This run uses the ASAP7 PDK with modified .lib files. The gates' delay, capacitance and power values were changed, so the results differ from those of the original ASAP7. The other PDK files (.lef, .gds, wire RC) are unchanged.

==> config.mk <==
export PLATFORM = asap7
export DESIGN_NAME = uc_mult_arb
export DESIGN_NICKNAME = d
export VERILOG_FILES = /design/src/rtl/uc_mult_pkg.sv /design/src/rtl/rr_arb2.sv /design/src/rtl/uc_mult_arb.sv
export SDC_FILE = /design/constraint.sdc
export NUM_CORES = 1
export LEC_CHECK = 0
export ABC_AREA = 1
export BC_NLDM_LIB_FILES = /design/modified/asap7sc7p5t_AO_RVT_FF_nldm_211120.lib /design/modified/asap7sc7p5t_INVBUF_RVT_FF_nldm_220122.lib /design/modified/asap7sc7p5t_OA_RVT_FF_nldm_211120.lib /design/modified/asap7sc7p5t_SIMPLE_RVT_FF_nldm_211120.lib /design/modified/asap7sc7p5t_SEQ_RVT_FF_nldm_220123.lib
export BUFFER_PORTS_ARGS = -buffer_cell BUFx2_ASAP7_75t_R
export CAP_MARGIN = 20
export CORE_UTILIZATION = 43
export CORNER = BC
export DETAILED_ROUTE_END_ITERATION = 10
export GPL_ROUTABILITY_DRIVEN = 0
export HOLD_SLACK_MARGIN = 2.0
export PLACE_DENSITY = 0.74
export SLEW_MARGIN = 20
export SYNTH_ARGS = -nofsm -noshare
export SYNTH_HDL_FRONTEND = slang
export SYNTH_SLANG_ARGS = --single-unit
export TNS_END_PERCENT = 1
==> constraint.sdc <==
# times in ps, capacitances in fF
create_clock -name clk -period 250 [get_ports clk]
set_input_delay 12.5 -clock clk [delete_from_list [all_inputs] [get_ports clk]]
set_output_delay 12.5 -clock clk [all_outputs]
set_load 0.5 [all_outputs]
==> src/rtl/uc_mult_pkg.sv <==
// Shared types and constants for the shift-and-add multiplier control unit.
package uc_mult_pkg;

  localparam int NREQ = 2;

  typedef enum logic [2:0] {
    IDLE  = 3'b000,
    LOAD  = 3'b001,
    ADD   = 3'b010,
    SHIFT = 3'b011,
    DONE  = 3'b100
  } state_e;

endpackage

==> src/rtl/rr_arb2.sv <==
// Two-way round-robin pick: the requester that did not own the datapath last wins a tie.
module rr_arb2
  import uc_mult_pkg::*;
(
  input  logic [NREQ-1:0] req,
  input  logic            last,
  output logic [NREQ-1:0] gnt
);

  always_comb begin
    gnt = '0;
    case (req)
      2'b01:   gnt = 2'b01;
      2'b10:   gnt = 2'b10;
      2'b11:   gnt = last ? 2'b01 : 2'b10;
      default: gnt = '0;
    endcase
  end

endmodule

==> src/rtl/uc_mult_arb.sv <==
// Control unit for the shared shift-and-add multiplier: arbitrates two requesters
// round-robin and sequences one WIDTH-bit multiplication for the owner.
//
//   state | meaning
//   IDLE  | datapath free, arbitrate on req
//   LOAD  | load Q with multiplier, clear A, clear iteration counter
//   ADD   | A <= A + multiplicand when q0 is set
//   SHIFT | shift {A,Q} right, advance or finish iteration
//   DONE  | Fin pulse, remember owner for round-robin
module uc_mult_arb
  import uc_mult_pkg::*;
#(
  parameter int WIDTH = 4
) (
  input  logic            clk,
  input  logic            rst_n,
  input  logic [NREQ-1:0] req,
  input  logic            q0,
  output logic [NREQ-1:0] grant,
  output logic            busy,
  output logic            CargaQ,
  output logic            ResetA,
  output logic            CargaA,
  output logic            DesplazaQ,
  output logic            Fin
);

  localparam int CW = (WIDTH > 1) ? $clog2(WIDTH) : 1;
  localparam logic [CW-1:0] CNT_LAST = CW'(WIDTH - 1);

  state_e          state_q;
  logic [CW-1:0]   count_q;
  logic [NREQ-1:0] grant_q;
  logic            last_q;
  logic [NREQ-1:0] gnt_cand;

  rr_arb2 u_rr_arb2 (
    .req  (req),
    .last (last_q),
    .gnt  (gnt_cand)
  );

  always_ff @(posedge clk or negedge rst_n) begin
    if (!rst_n) begin
      state_q <= IDLE;
      count_q <= '0;
      grant_q <= '0;
      last_q  <= 1'b1;
    end else begin
      case (state_q)
        IDLE: begin
          if (|req) begin
            state_q <= LOAD;
            grant_q <= gnt_cand;
          end else begin
            grant_q <= '0;
          end
        end
        LOAD: begin
          count_q <= '0;
          state_q <= ADD;
        end
        ADD: state_q <= SHIFT;
        SHIFT: begin
          if (count_q == CNT_LAST) begin
            state_q <= DONE;
          end else begin
            count_q <= count_q + 1'b1;
            state_q <= ADD;
          end
        end
        DONE: begin
          last_q  <= grant_q[1];
          grant_q <= '0;
          state_q <= IDLE;
        end
        default: begin
          state_q <= IDLE;
          grant_q <= '0;
          count_q <= '0;
        end
      endcase
    end
  end

  // CargaA is the only output that looks at a live input (q0).
  assign grant     = grant_q;
  assign busy      = (state_q != IDLE);
  assign CargaQ    = (state_q == LOAD);
  assign ResetA    = (state_q == LOAD);
  assign CargaA    = (state_q == ADD) & q0;
  assign DesplazaQ = (state_q == SHIFT);
  assign Fin       = (state_q == DONE);

endmodule
==> asap7_excerpts/config.mk <==
# Excerpt of asap7/config.mk
# A value set with ?= is a default, which the design's own settings replace.
export DONT_USE_CELLS          = *x1p*_ASAP7* *xp*_ASAP7*
export DONT_USE_CELLS          += SDF* ICG*
export MIN_ROUTING_LAYER       ?= M2
export MIN_CLK_ROUTING_LAYER   ?= M4
export MAX_ROUTING_LAYER       ?= M7
==> asap7_excerpts/tech.lef <==
# Excerpt of asap7/lef/asap7_tech_1x_201209.lef
LAYER M2
  TYPE ROUTING ;
  DIRECTION HORIZONTAL ;
  WIDTH 0.018 ;
  PITCH 0.045 0.036 ;
END M2
LAYER M3
  TYPE ROUTING ;
  DIRECTION VERTICAL ;
  PITCH 0.036 ;
  WIDTH 0.018 ;
END M3
LAYER M4
  TYPE ROUTING ;
  DIRECTION HORIZONTAL ;
  PITCH 0.048 ;
  WIDTH 0.024 ;
END M4
LAYER M5
  TYPE ROUTING ;
  DIRECTION VERTICAL ;
  PITCH 0.048 ;
  WIDTH 0.024 ;
END M5
LAYER M6
  TYPE ROUTING ;
  DIRECTION HORIZONTAL ;
  PITCH 0.064 ;
  WIDTH 0.032 ;
END M6
LAYER M7
  TYPE ROUTING ;
  DIRECTION VERTICAL ;
  PITCH 0.064 ;
  WIDTH 0.032 ;
  TYPE ROUTING ;
  DIRECTION VERTICAL ;
END M7
# Excerpt of asap7/lef/asap7sc7p5t_28_R_1x_220121a.lef
SITE asap7sc7p5t
  CLASS CORE ;
  SIZE 0.054 BY 0.270 ;
END asap7sc7p5t
==> asap7_excerpts/setRC.tcl <==
# Excerpt of asap7/setRC.tcl
# Resistance in kohm and capacitance in fF, per um of wire. Final timing uses extracted values instead.
set_layer_rc -layer M2 -resistance 4.62311E-02 -capacitance 1.84542E-01
set_layer_rc -layer M3 -resistance 3.63251E-02 -capacitance 1.53955E-01
set_layer_rc -layer M4 -resistance 2.03083E-02 -capacitance 1.89434E-01
set_layer_rc -layer M5 -resistance 1.93005E-02 -capacitance 1.71593E-01
set_layer_rc -layer M6 -resistance 1.18619E-02 -capacitance 1.76146E-01
set_layer_rc -layer M7 -resistance 1.25311E-02 -capacitance 1.47030E-01
set_wire_rc -signal -resistance 3.23151E-02 -capacitance 1.73323E-01
set_wire_rc -clock -resistance 5.13971E-02 -capacitance 1.44549E-01
==> asap7_excerpts/modified/cells.lib <==
/* Modified .lib (not the original ASAP7 values) */
/* An excerpt, not the whole library; the values are the modified ones that the flow read. It holds,
   for a selection of cell families, the type with the most instances after synthesis. Some cells of
   the worst setup path after layout are included. Some of that path's arcs have their delay table,
   with only the index points near the path's slews and loads. The other tables are samples, cut to
   their first index points. All files have the units and conditions of the first. Everything else
   is left out. */
/* /design/modified/asap7sc7p5t_AO_RVT_FF_nldm_211120.lib (modified) */
library (asap7sc7p5t_AO_RVT_FF_nldm_211120) {
  delay_model : table_lookup;
  capacitive_load_unit (1,ff);
  leakage_power_unit : "1pW";
  time_unit : "1ps";
  voltage_unit : "1V";
  nom_voltage : 0.77;
  lu_table_template (delay_template_7x7_x1) {
    variable_1 : input_net_transition;
    variable_2 : total_output_net_capacitance;
  }
  cell (AOI211x1_ASAP7_75t_R) {
    area : 0.17496;
    leakage_power () {
      value : 24.2096;
    }
    pin (Y) {
      direction : output;
      function : "(!A1 * !B * !C) + (!A2 * !B * !C)";
      timing () {
        related_pin : "A1";
        timing_sense : negative_unate;
        timing_type : combinational;
        cell_rise (delay_template_7x7_x1) {
          index_1 ("5, 10, 20");
          index_2 ("0.72, 1.44");
          values ( \
            "10.3005, 13.2488", \
            "11.4248, 14.3867", \
            "13.084, 16.2624" \
          );
        }
      }
    }
    pin (A1) {
      direction : input;
      capacitance : 0.815035;
    }
    pin (A2) {
      direction : input;
      capacitance : 0.88733;
    }
    pin (B) {
      direction : input;
      capacitance : 0.867815;
    }
    pin (C) {
      direction : input;
      capacitance : 0.943115;
    }
  }
}
/* /design/modified/asap7sc7p5t_INVBUF_RVT_FF_nldm_220122.lib (modified) */
library (asap7sc7p5t_INVBUF_RVT_FF_nldm_211120) {
  lu_table_template (delay_template_7x7_x1) {
    variable_1 : input_net_transition;
    variable_2 : total_output_net_capacitance;
  }
  cell (BUFx2_ASAP7_75t_R) {
    area : 0.0729;
    pin (Y) {
      direction : output;
      function : "A";
      timing () {
        related_pin : "A";
        timing_sense : positive_unate;
        timing_type : combinational;
        cell_fall (delay_template_7x7_x1) {
          index_1 ("5, 10");
          index_2 ("1.44, 2.88, 5.76");
          values ( \
            "8.43891, 9.83146, 12.2352", \
            "9.47079, 10.8644, 13.2497" \
          );
        }
      }
    }
    pin (A) {
      direction : input;
      capacitance : 0.750155;
    }
  }
  cell (BUFx4f_ASAP7_75t_R) {
    area : 0.11664;
    leakage_power () {
      value : 88.7181;
    }
    pin (Y) {
      direction : output;
      function : "A";
    }
    pin (A) {
      direction : input;
      capacitance : 1.41694;
    }
  }
  cell (INVx1_ASAP7_75t_R) {
    area : 0.04374;
    leakage_power () {
      value : 15.3296;
    }
    pin (Y) {
      direction : output;
      function : "!A";
      timing () {
        related_pin : "A";
        timing_sense : negative_unate;
        timing_type : combinational;
        cell_fall (delay_template_7x7_x1) {
          index_1 ("10, 20");
          index_2 ("0.72, 1.44, 2.88");
          values ( \
            "7.03341, 9.44468, 13.5299", \
            "8.85527, 12.0906, 17.0871" \
          );
        }
      }
    }
    pin (A) {
      direction : input;
      capacitance : 0.861482;
    }
  }
}
/* /design/modified/asap7sc7p5t_OA_RVT_FF_nldm_211120.lib (modified) */
library (asap7sc7p5t_OA_RVT_FF_nldm_211120) {
  lu_table_template (delay_template_7x7_x1) {
    variable_1 : input_net_transition;
    variable_2 : total_output_net_capacitance;
  }
  cell (OAI21x1_ASAP7_75t_R) {
    area : 0.11664;
    leakage_power () {
      value : 81.5014;
    }
    pin (Y) {
      direction : output;
      function : "(!A1 * !A2) + (!B)";
      timing () {
        related_pin : "A1";
        timing_sense : negative_unate;
        timing_type : combinational;
        cell_rise (delay_template_7x7_x1) {
          index_1 ("5, 10, 20");
          index_2 ("0.72, 1.44");
          values ( \
            "7.31914, 9.15844", \
            "8.76434, 10.5748", \
            "11.1762, 13.4155" \
          );
        }
      }
    }
    pin (A1) {
      direction : input;
      capacitance : 1.47466;
    }
    pin (A2) {
      direction : input;
      capacitance : 1.28391;
    }
    pin (B) {
      direction : input;
      capacitance : 1.64088;
    }
  }
}
/* /design/modified/asap7sc7p5t_SIMPLE_RVT_FF_nldm_211120.lib (modified) */
library (asap7sc7p5t_SIMPLE_RVT_FF_nldm_250407) {
  lu_table_template (delay_template_7x7) {
    variable_1 : input_net_transition;
    variable_2 : total_output_net_capacitance;
  }
  power_lut_template (power_template_7x7) {
    variable_1 : input_transition_time;
    variable_2 : total_output_net_capacitance;
  }
  cell (AND3x1_ASAP7_75t_R) {
    area : 0.08748;
    cell_leakage_power : 34.8204;
    leakage_power () {
      value : 34.8204;
    }
    pin (Y) {
      direction : output;
      function : "(A * B * C)";
      timing () {
        related_pin : "A";
        timing_sense : positive_unate;
        timing_type : combinational;
        cell_fall (delay_template_7x7) {
          index_1 ("5, 10, 20, 40");
          index_2 ("0.72, 1.44");
          values ( \
            "10.4696, 12.4246", \
            "12.1051, 14.0594", \
            "14.5622, 16.5877", \
            "17.8886, 19.994" \
          );
        }
      }
    }
    pin (A) {
      direction : input;
      capacitance : 0.58799;
    }
    pin (B) {
      direction : input;
      capacitance : 0.551202;
    }
    pin (C) {
      direction : input;
      capacitance : 0.580875;
    }
  }
  cell (NAND2x1_ASAP7_75t_R) {
    area : 0.08748;
    cell_leakage_power : 67.181;
    leakage_power () {
      value : 67.181;
    }
    pin (Y) {
      direction : output;
      function : "(!A) + (!B)";
      timing () {
        related_pin : "A";
        timing_sense : negative_unate;
        timing_type : combinational;
        cell_rise (delay_template_7x7) {
          index_1 ("40, 80");
          index_2 ("0.72, 1.44");
          values ( \
            "11.5447, 13.7008", \
            "15.839, 18.667" \
          );
        }
      }
      internal_power () {
        related_pin : "B";
        rise_power (power_template_7x7) {
          index_1 ("5, 10, 20");
          index_2 ("0.72, 1.44, 2.88");
          values ( \
            "0.258992, 0.283162, 0.305277", \
            "0.236216, 0.257186, 0.281577", \
            "0.228164, 0.240709, 0.257539" \
          );
        }
      }
    }
    pin (A) {
      direction : input;
      capacitance : 1.04661;
    }
    pin (B) {
      direction : input;
      capacitance : 1.04813;
    }
  }
  cell (NOR2x1_ASAP7_75t_R) {
    area : 0.08748;
    cell_leakage_power : 38.5332;
    leakage_power () {
      value : 38.5332;
    }
    pin (Y) {
      direction : output;
      function : "(!A * !B)";
      timing () {
        related_pin : "A";
        timing_sense : negative_unate;
        timing_type : combinational;
        cell_rise (delay_template_7x7) {
          index_1 ("5, 10, 20");
          index_2 ("0.72, 1.44");
          values ( \
            "4.66781, 5.96741", \
            "5.50625, 6.84733", \
            "6.58643, 8.18536" \
          );
        }
      }
      internal_power () {
        related_pin : "B";
        rise_power (power_template_7x7) {
          index_1 ("5, 10, 20");
          index_2 ("0.72, 1.44");
          values ( \
            "0.425427, 0.435259", \
            "0.414496, 0.42265", \
            "0.412565, 0.416702" \
          );
        }
      }
    }
    pin (A) {
      direction : input;
      capacitance : 1.34001;
    }
    pin (B) {
      direction : input;
      capacitance : 1.35815;
    }
  }
  cell (OR2x2_ASAP7_75t_R) {
    area : 0.08748;
    cell_leakage_power : 51.2635;
    leakage_power () {
      value : 51.2635;
    }
    pin (Y) {
      direction : output;
      function : "(A) + (B)";
      timing () {
        related_pin : "A";
        timing_sense : positive_unate;
        timing_type : combinational;
        cell_rise (delay_template_7x7) {
          index_1 ("5, 10");
          index_2 ("1.44, 2.88, 5.76");
          values ( \
            "13.4267, 15.6407, 19.5436", \
            "14.8937, 17.102, 21.0122" \
          );
        }
      }
    }
    pin (A) {
      direction : input;
      capacitance : 0.665978;
    }
    pin (B) {
      direction : input;
      capacitance : 0.663569;
    }
  }
  cell (TIEHIx1_ASAP7_75t_R) {
    area : 0.04374;
    cell_leakage_power : 0.518908;
    leakage_power () {
      value : 0.518908;
    }
    pin (H) {
      direction : output;
      function : "1";
    }
  }
}
/* /design/modified/asap7sc7p5t_SEQ_RVT_FF_nldm_220123.lib (modified) */
library (asap7sc7p5t_SEQ_RVT_FF_nldm_220123) {
  lu_table_template (delay_template_7x7) {
    variable_1 : input_net_transition;
    variable_2 : total_output_net_capacitance;
  }
  power_lut_template (passive_power_template_7x1) {
    variable_1 : input_transition_time;
  }
  cell (DFFASRHQNx1_ASAP7_75t_R) {
    area : 0.37908;
    leakage_power () {
      value : 104.869;
    }
    pin (QN) {
      direction : output;
      function : "IQN";
      timing () {
        related_pin : "CLK";
        timing_sense : non_unate;
        timing_type : rising_edge;
        cell_fall (delay_template_7x7) {
          index_1 ("5, 10, 20");
          index_2 ("5.76, 11.52, 23.04, 46.08");
          values ( \
            "52.4426, 66.8909, 92.6823, 142.525", \
            "53.8702, 68.3179, 94.0872, 143.912", \
            "56.4789, 70.9241, 96.6884, 146.482" \
          );
        }
      }
    }
    pin (CLK) {
      direction : input;
      capacitance : 0.523278;
      internal_power () {
        when : "(!D * !RESETN * !SETN * !QN)";
        rise_power (passive_power_template_7x1) {
          index_1 ("5, 10, 20");
          values ( \
            "0.37464, 0.369219, 0.363969" \
          );
        }
      }
    }
    pin (D) {
      direction : input;
      capacitance : 0.648366;
    }
    pin (RESETN) {
      direction : input;
      capacitance : 0.835025;
    }
    pin (SETN) {
      direction : input;
      capacitance : 1.21104;
    }
    ff (IQN,IQNN) {
      clear : "!SETN";
      clocked_on : "CLK";
      next_state : "!D";
      preset : "!RESETN";
    }
  }
}
(results with the modified .lib)
== Yosys cells after proc, flatten, opt, wreduce, memory -nomap -nowiden ==
Index checks and enable logic that the tools add are counted.

* Add/subtract/negate cells: 1
* Equal/unequal tests: 10
* Mux-type cells: 9
* Bitwise gates (word level): 2
* Reduce and logical (&&, ||, !) cells: 6

{| class="wikitable"
|+ Operator list
! kind !! number
|-
| $pmux W3 S4 || 1
|-
| $pmux W2 S2 || 2
|-
| $eq A2 B2 Y1 const B || 3
|-
| $eq A3 B2 Y1 const B || 2
|-
| $mux W2 || 3
|-
| $mux W3 || 2
|-
| $pmux W2 S3 || 1
|-
| $reduce_or A3 Y1 || 2
|-
| $ne A2 B2 Y1 const B || 2
|-
| $eq A3 B1 Y1 const B || 1
|-
| $eq A3 B3 Y1 const B || 1
|-
| $logic_not A3 Y1 || 1
|-
| $reduce_bool A3 Y1 || 1
|-
| $add A2 B1 Y2 const B || 1
|-
| $eq A2 B1 Y1 const B || 1
|-
| $reduce_and A2 Y1 || 1
|-
| $reduce_or A2 Y1 || 1
|-
| $and A1 B1 Y1 || 1
|-
| $not A1 Y1 || 1
|}

* Register bits after elaboration: 8
* Input bits: 5
* Output and inout bits: 8

== Longest topological paths before layout ==
* Word-level depth: 4
* Depth in mapped cells: 5
* Depth with buffers taken out: 5

== Cells and area by module ==
From an unflattened synthesis, not the netlist that was laid out.

* Cells, all modules: 58
* Area total of the unflattened synthesis: 7.611 sq um

{| class="wikitable"
|+ Modules (own cells, without submodules)
! module !! instances !! cells each !! area an instance (sq um)
|-
| uc_mult_arb || 1 || 52 || 7.028
|-
| rr_arb2 || 1 || 6 || 0.583
|}

== Worst setup path after synthesis ==
Ideal clock, no wire load.

* Path kind: reg-to-reg
* Start point: register state_q[0]
* End point: register state_q[0]
* Setup time: 13.6 ps
* Arrival: 106.2 ps
* Path slack: 130.2 ps
* Stages on the path, launching flop included: 5
* Buffers on the path: 0
* Period minus slack after synthesis: 119.8 ps
* Path through: DFFASRHQNx1 NAND2x2 INVx4 NAND2x2 OA21x2

* Word-level cells in the longest chain between the ends: 2

{| class="wikitable"
|+ RTL lines
! what !! RTL line !! text
|-
| start, declared || uc_mult_arb.sv:31 || <nowiki>state_e state_q;</nowiki>
|-
| start signal, assigned || uc_mult_arb.sv:45 || <nowiki>state_q <= IDLE;</nowiki>
|-
| start signal, assigned || uc_mult_arb.sv:53 || <nowiki>state_q <= LOAD;</nowiki>
|-
| start signal, assigned || uc_mult_arb.sv:61 || <nowiki>state_q <= ADD;</nowiki>
|-
| $eq A3 B2 Y1, or another cell as far along || uc_mult_arb.sv:50 || <nowiki>case (state_q)</nowiki>
|-
| $pmux W3 S4 or $ne A2 B2 Y1 (tied branches) || n/a ||
|}

Parallel ways exist; a longest one is shown, timed or not.
A chain may end at the register's enable or synchronous reset.

== Worst setup path after layout ==
* Start point: register state_q[2]
* End point: output port CargaA

* Word-level cells in the longest chain between the ends: 2

{| class="wikitable"
|+ RTL lines
! what !! RTL line !! text
|-
| $eq A3 B2 Y1 || uc_mult_arb.sv:91 || <nowiki>assign CargaA = (state_q == ADD) & q0;</nowiki>
|-
| $and A1 B1 Y1 || uc_mult_arb.sv:91 ||
|-
| end, declared || uc_mult_arb.sv:23 || <nowiki>output logic CargaA,</nowiki>
|}

No other way between the ends.

== The excerpt's cells in the synthesized netlist ==
{| class="wikitable"
|+ Instances and area
! cell type !! number !! area (sq um)
|-
| INVx1 || 10 || 0.437
|-
| NAND2x1 || 9 || 0.787
|-
| DFFASRHQNx1 || 8 || 3.033
|-
| NOR2x1 || 6 || 0.525
|-
| OAI21x1 || 3 || 0.350
|-
| AND3x1 || 2 || 0.175
|-
| AOI211x1 || 1 || 0.175
|-
| BUFx4f || 1 || 0.117
|-
| OR2x2 || 1 || 0.087
|-
| BUFx2 || 1 || 0.073
|-
| TIEHIx1 || 1 || 0.044
|-
| other types (6) || 10 || 1.385
|-
| all cells || 53 || 7.188
|}

== Slew, load and delay along the final worst setup path ==
With extracted wires. A load is pins plus wire; the timer also models wire resistance, so a delay can differ from the table's value at that load.

* Path kind: reg-to-output
* Launch clock arrival: 17.5 ps

{| class="wikitable"
|+ Arcs
! cell type !! timing arc !! edge in and out !! input wire delay (ps) !! input slew (ps) !! fanout !! output load (fF) !! cell delay (ps) !! output arrival (ps)
|-
| DFFASRHQNx1 || CLK to QN || rise to fall || 0.0 || 7.4 || 10 || 12.65 || 69.8 || 87.2
|-
| NAND2x1 || A to Y || fall to rise || 0.7 || 70.1 || 1 || 0.89 || 15.4 || 103.3
|-
| INVx1 || A to Y || rise to fall || 0.1 || 15.8 || 2 || 1.57 || 11.3 || 114.7
|-
| AND3x1 || A to Y || fall to fall || 0.1 || 14.0 || 1 || 0.79 || 13.2 || 128.0
|-
| BUFx2 || A to Y || fall to fall || 0.1 || 6.6 || 1 || 0.65 || 8.0 || 136.0
|}

* Arrival: 136.1 ps
* Required time: 237.5 ps
* Path slack: 101.4 ps

(results with the modified .lib)
==> run summary <==
POWER AND IR DROP
--------------------------------------------------------------------------------------------------
Power density over cell area ........................................................ 28,900 mW/mm²
Worst vdd ir ........................................................................      5.46 mV
Leakage component of the power ......................................................      3.06 nW
Total chip power ....................................................................       270 µW

ROUTING
--------------------------------------------------------------------------------------------------
Number of vias per cell .............................................................         4.55
Overall routed net length ...........................................................       114 µm
First-pass iteration count of the detailed router ...................................            3
Wirelength per Cell .................................................................      1.11 µm
Drt first-iter violations ...........................................................            1
Number of routed nets with antenna violations .......................................            0
DR DRC count ........................................................................            0
Via Count ...........................................................................          469

RUN STATUS
--------------------------------------------------------------------------------------------------
Run status .......................................................................... finished, final reports clean

WORST SETUP PATH
--------------------------------------------------------------------------------------------------
Data required time of the critical path .............................................       238 ps
Crit path launch type ...............................................................         flop
Crit path DAT .......................................................................       136 ps
RR Endpoint .........................................................................   count_q[1]
Crit path max-delay cell type .......................................................  DFFASRHQNx1
Crit path kind ......................................................................   reg -> out
Worst stage delay on the critical path ..............................................        70 ps
Reg2Reg Setup Slack .................................................................       118 ps
Critical Path, Cell by Cell ......................................................... NAND2x1 > INVx1 > AND3x1 > BUFx2
Endpoint type of the worst setup path ...............................................  output port
Register-to-Register Path Depth .....................................................            4
RR Startpoint .......................................................................   state_q[2]
Critical Path Fanout Max ............................................................           10

TIMING
--------------------------------------------------------------------------------------------------
Setup TNS ...........................................................................         0 ps
Final Max Slew Viols ................................................................            0
Worst Max-Slew Pin Slew .............................................................      80.9 ps
RSZ-0062 raised after global routing ................................................        false
Min Hold Slack ......................................................................      3.43 ps
Final Critical Period ...............................................................       149 ps
Final setup fails ...................................................................            0
Final hold viol count ...............................................................            0
Highest Clock Rate ..................................................................     6730 MHz
Max-Slew Margin vs Limit ............................................................        74.7%
Final worst-path cycle share ........................................................        59.4%
Worst clock skew ....................................................................     0.839 ps

CTS
--------------------------------------------------------------------------------------------------
Count of instances resized after the clock tree is built ............................            0
Count of buffers added by post-CTS timing repair for setup ..........................            0
Buffer depth of the longest clock path ..............................................            2
CTS Hold Buffers Added ..............................................................            2
Buffer type at the clock tree root ..................................................        BUFx2
Worst-skew pair later-pin latency ...................................................        18 ps
H-Tree Depth ........................................................................            1
Clock transition time at the flip-flop clock pins of the worst setup and hold paths .         7 ps
TritonCTS clock tree ................................................................        built
Number of buffers added by the clock tree synthesis step ............................            3
# clock sinks .......................................................................            8

PLACE
--------------------------------------------------------------------------------------------------
Placed instance count ...............................................................           98
Number of I/O port buffers ..........................................................           12
HPWL Detailed .......................................................................      91.4 µm

FLOORPLAN
--------------------------------------------------------------------------------------------------
Total die area ......................................................................     37.1 µm²
Initial Utilization .................................................................        47.0%
Placeable core region ...............................................................     15.3 µm²
Die Height ..........................................................................      6.09 µm
Top-level I/O count .................................................................           13
Row count ...........................................................................           14
Floorplan die width .................................................................      6.09 µm

CELLS AND AREA
--------------------------------------------------------------------------------------------------
Number of standard cells in the final layout excluding fillers ......................          103
Nets@finish .........................................................................           82
Most frequent standard cell in the layout excluding fill and tap cells ..............        BUFx2
Share of the core filled with cells .................................................        61.1%
Final antenna diode count ...........................................................            0
Synth-to-Final Area Change ..........................................................        30.2%
Fraction of final layout cells sized beyond drive strength 1 ........................        30.7%
Most used cells in the layout excluding fill and tap cells .......................... 17 x BUFx2, 10 x INVx1, 9 x NAND2x1

HOLD PATH
--------------------------------------------------------------------------------------------------
Min-Delay Path Class ................................................................  in -> async

LOGIC SYNTHESIS
--------------------------------------------------------------------------------------------------
Part of the Yosys area used for sequential elements .................................        42.2%
Cell area after technology mapping ..................................................     7.19 µm²
Count of unique library cells instantiated by Yosys .................................           17
Mean area per synthesized cell ......................................................    0.136 µm²
Synthesized flop and latch total ....................................................            8
Number of standard cells after synthesis ............................................           53
Number of synthesis warnings ........................................................            1

GRT
--------------------------------------------------------------------------------------------------
Tot GR Track Use ....................................................................        4.40%
Grt ovf .............................................................................            0
Largest net degree at the start of global routing ...................................           11
Number of global-route vias before repair ...........................................          448
First-pass GRT wire length ..........................................................       189 µm

FLOW RUN
--------------------------------------------------------------------------------------------------
Number of violations of the max-capacitance limit ...................................            0

## flip-flops by register name, summed over array words and instances, names as in the netlist
name     flops
count_q      2
grant        2
last_q       1
state_q      3
## worst max-delay path, delay by kind of cell, from the launching register on
kind | cells | cell delay, ps
simple gates | 2 | 29
buf+inv | 2 | 19
flops | 1 | 70
## cells by family (layout without fill, tap and decap cells)
family | Yosys count | after routing | share of synthesized area (%)
AO/OA/AOI/OAI | 6 | 6 | 10.3
flip-flops | 8 | 8 | 42.2
buffers and inverters | 13 | 28 | 9.94
other | 1 | 8 | 0.609
AND/OR/NAND/NOR | 25 | 25 | 36.9
## metrics by stage
stage | area [µm²] | setup WS, ps
2_1_floorplan | 7.49 | 130
3_3_place_gp | 9.00 | 119
3_5_place_dp | 9.00 | 118
4_1_cts | 9.36 | 101
5_1_grt | 9.36 | 95.6
6_report | 9.36 | 101
## cell usage after synthesis
library cell / count / area, µm²
AOI21x1: 1 / 0.117
AND3x1: 2 / 0.175
AOI211x1: 1 / 0.175
AND2x4: 1 / 0.146
BUFx2: 1 / 0.0729
NAND2x1: 9 / 0.787
NAND3x1: 4 / 0.642
OA21x2: 1 / 0.102
INVx4: 1 / 0.0875
NAND2x2: 2 / 0.292
TIEHIx1: 1 / 0.0437
OAI21x1: 3 / 0.350
BUFx4f: 1 / 0.117
NOR2x1: 6 / 0.525
DFFASRHQNx1: 8 / 3.03
OR2x2: 1 / 0.0875
INVx1: 10 / 0.437
## cell type report
type | count | area, µm²
fill | 98 | 5.95
multi-input combinational | 31 | 3.40
sequential | 8 | 3.03
timing repair buffer | 14 | 1.02
tap | 28 | 0.816
inverter | 11 | 0.525
tie | 8 | 0.350
clock buffer | 3 | 0.219
## worst max-delay path by stage
stage,from,end,depth (start not counted)
2_1_floorplan,state_q[0],state_q[0],4
3_3_place_gp,state_q[2],count_q[1],4
3_5_place_dp,state_q[2],count_q[1],4
4_1_cts,state_q[2],CargaA,4
5_1_grt,state_q[2],CargaA,4
6_report,state_q[2],CargaA,4
## per-layer routing
metal	track usage [%]	wire length [µm]	share of wire, %	up-vias
M7	0	0	0	-
M3	8.16	53	46	20
M6	0	0	0	0
M2	8.30	41	36	243
M1	-	-	-	194
M4	2.48	10	8.8	12
M5	2.91	8	7.0	0
## power by group
| group | switching [mW] | internal, mW |
|---|---|---|
| logic | 0.0727 | 0.0538 |
| clock network | 0.0180 | 0.0143 |
| registers | 0.0299 | 0.0815 |
| total | 0.121 | 0.150 |
No activity file was read; power rests on OpenSTA's default activity.
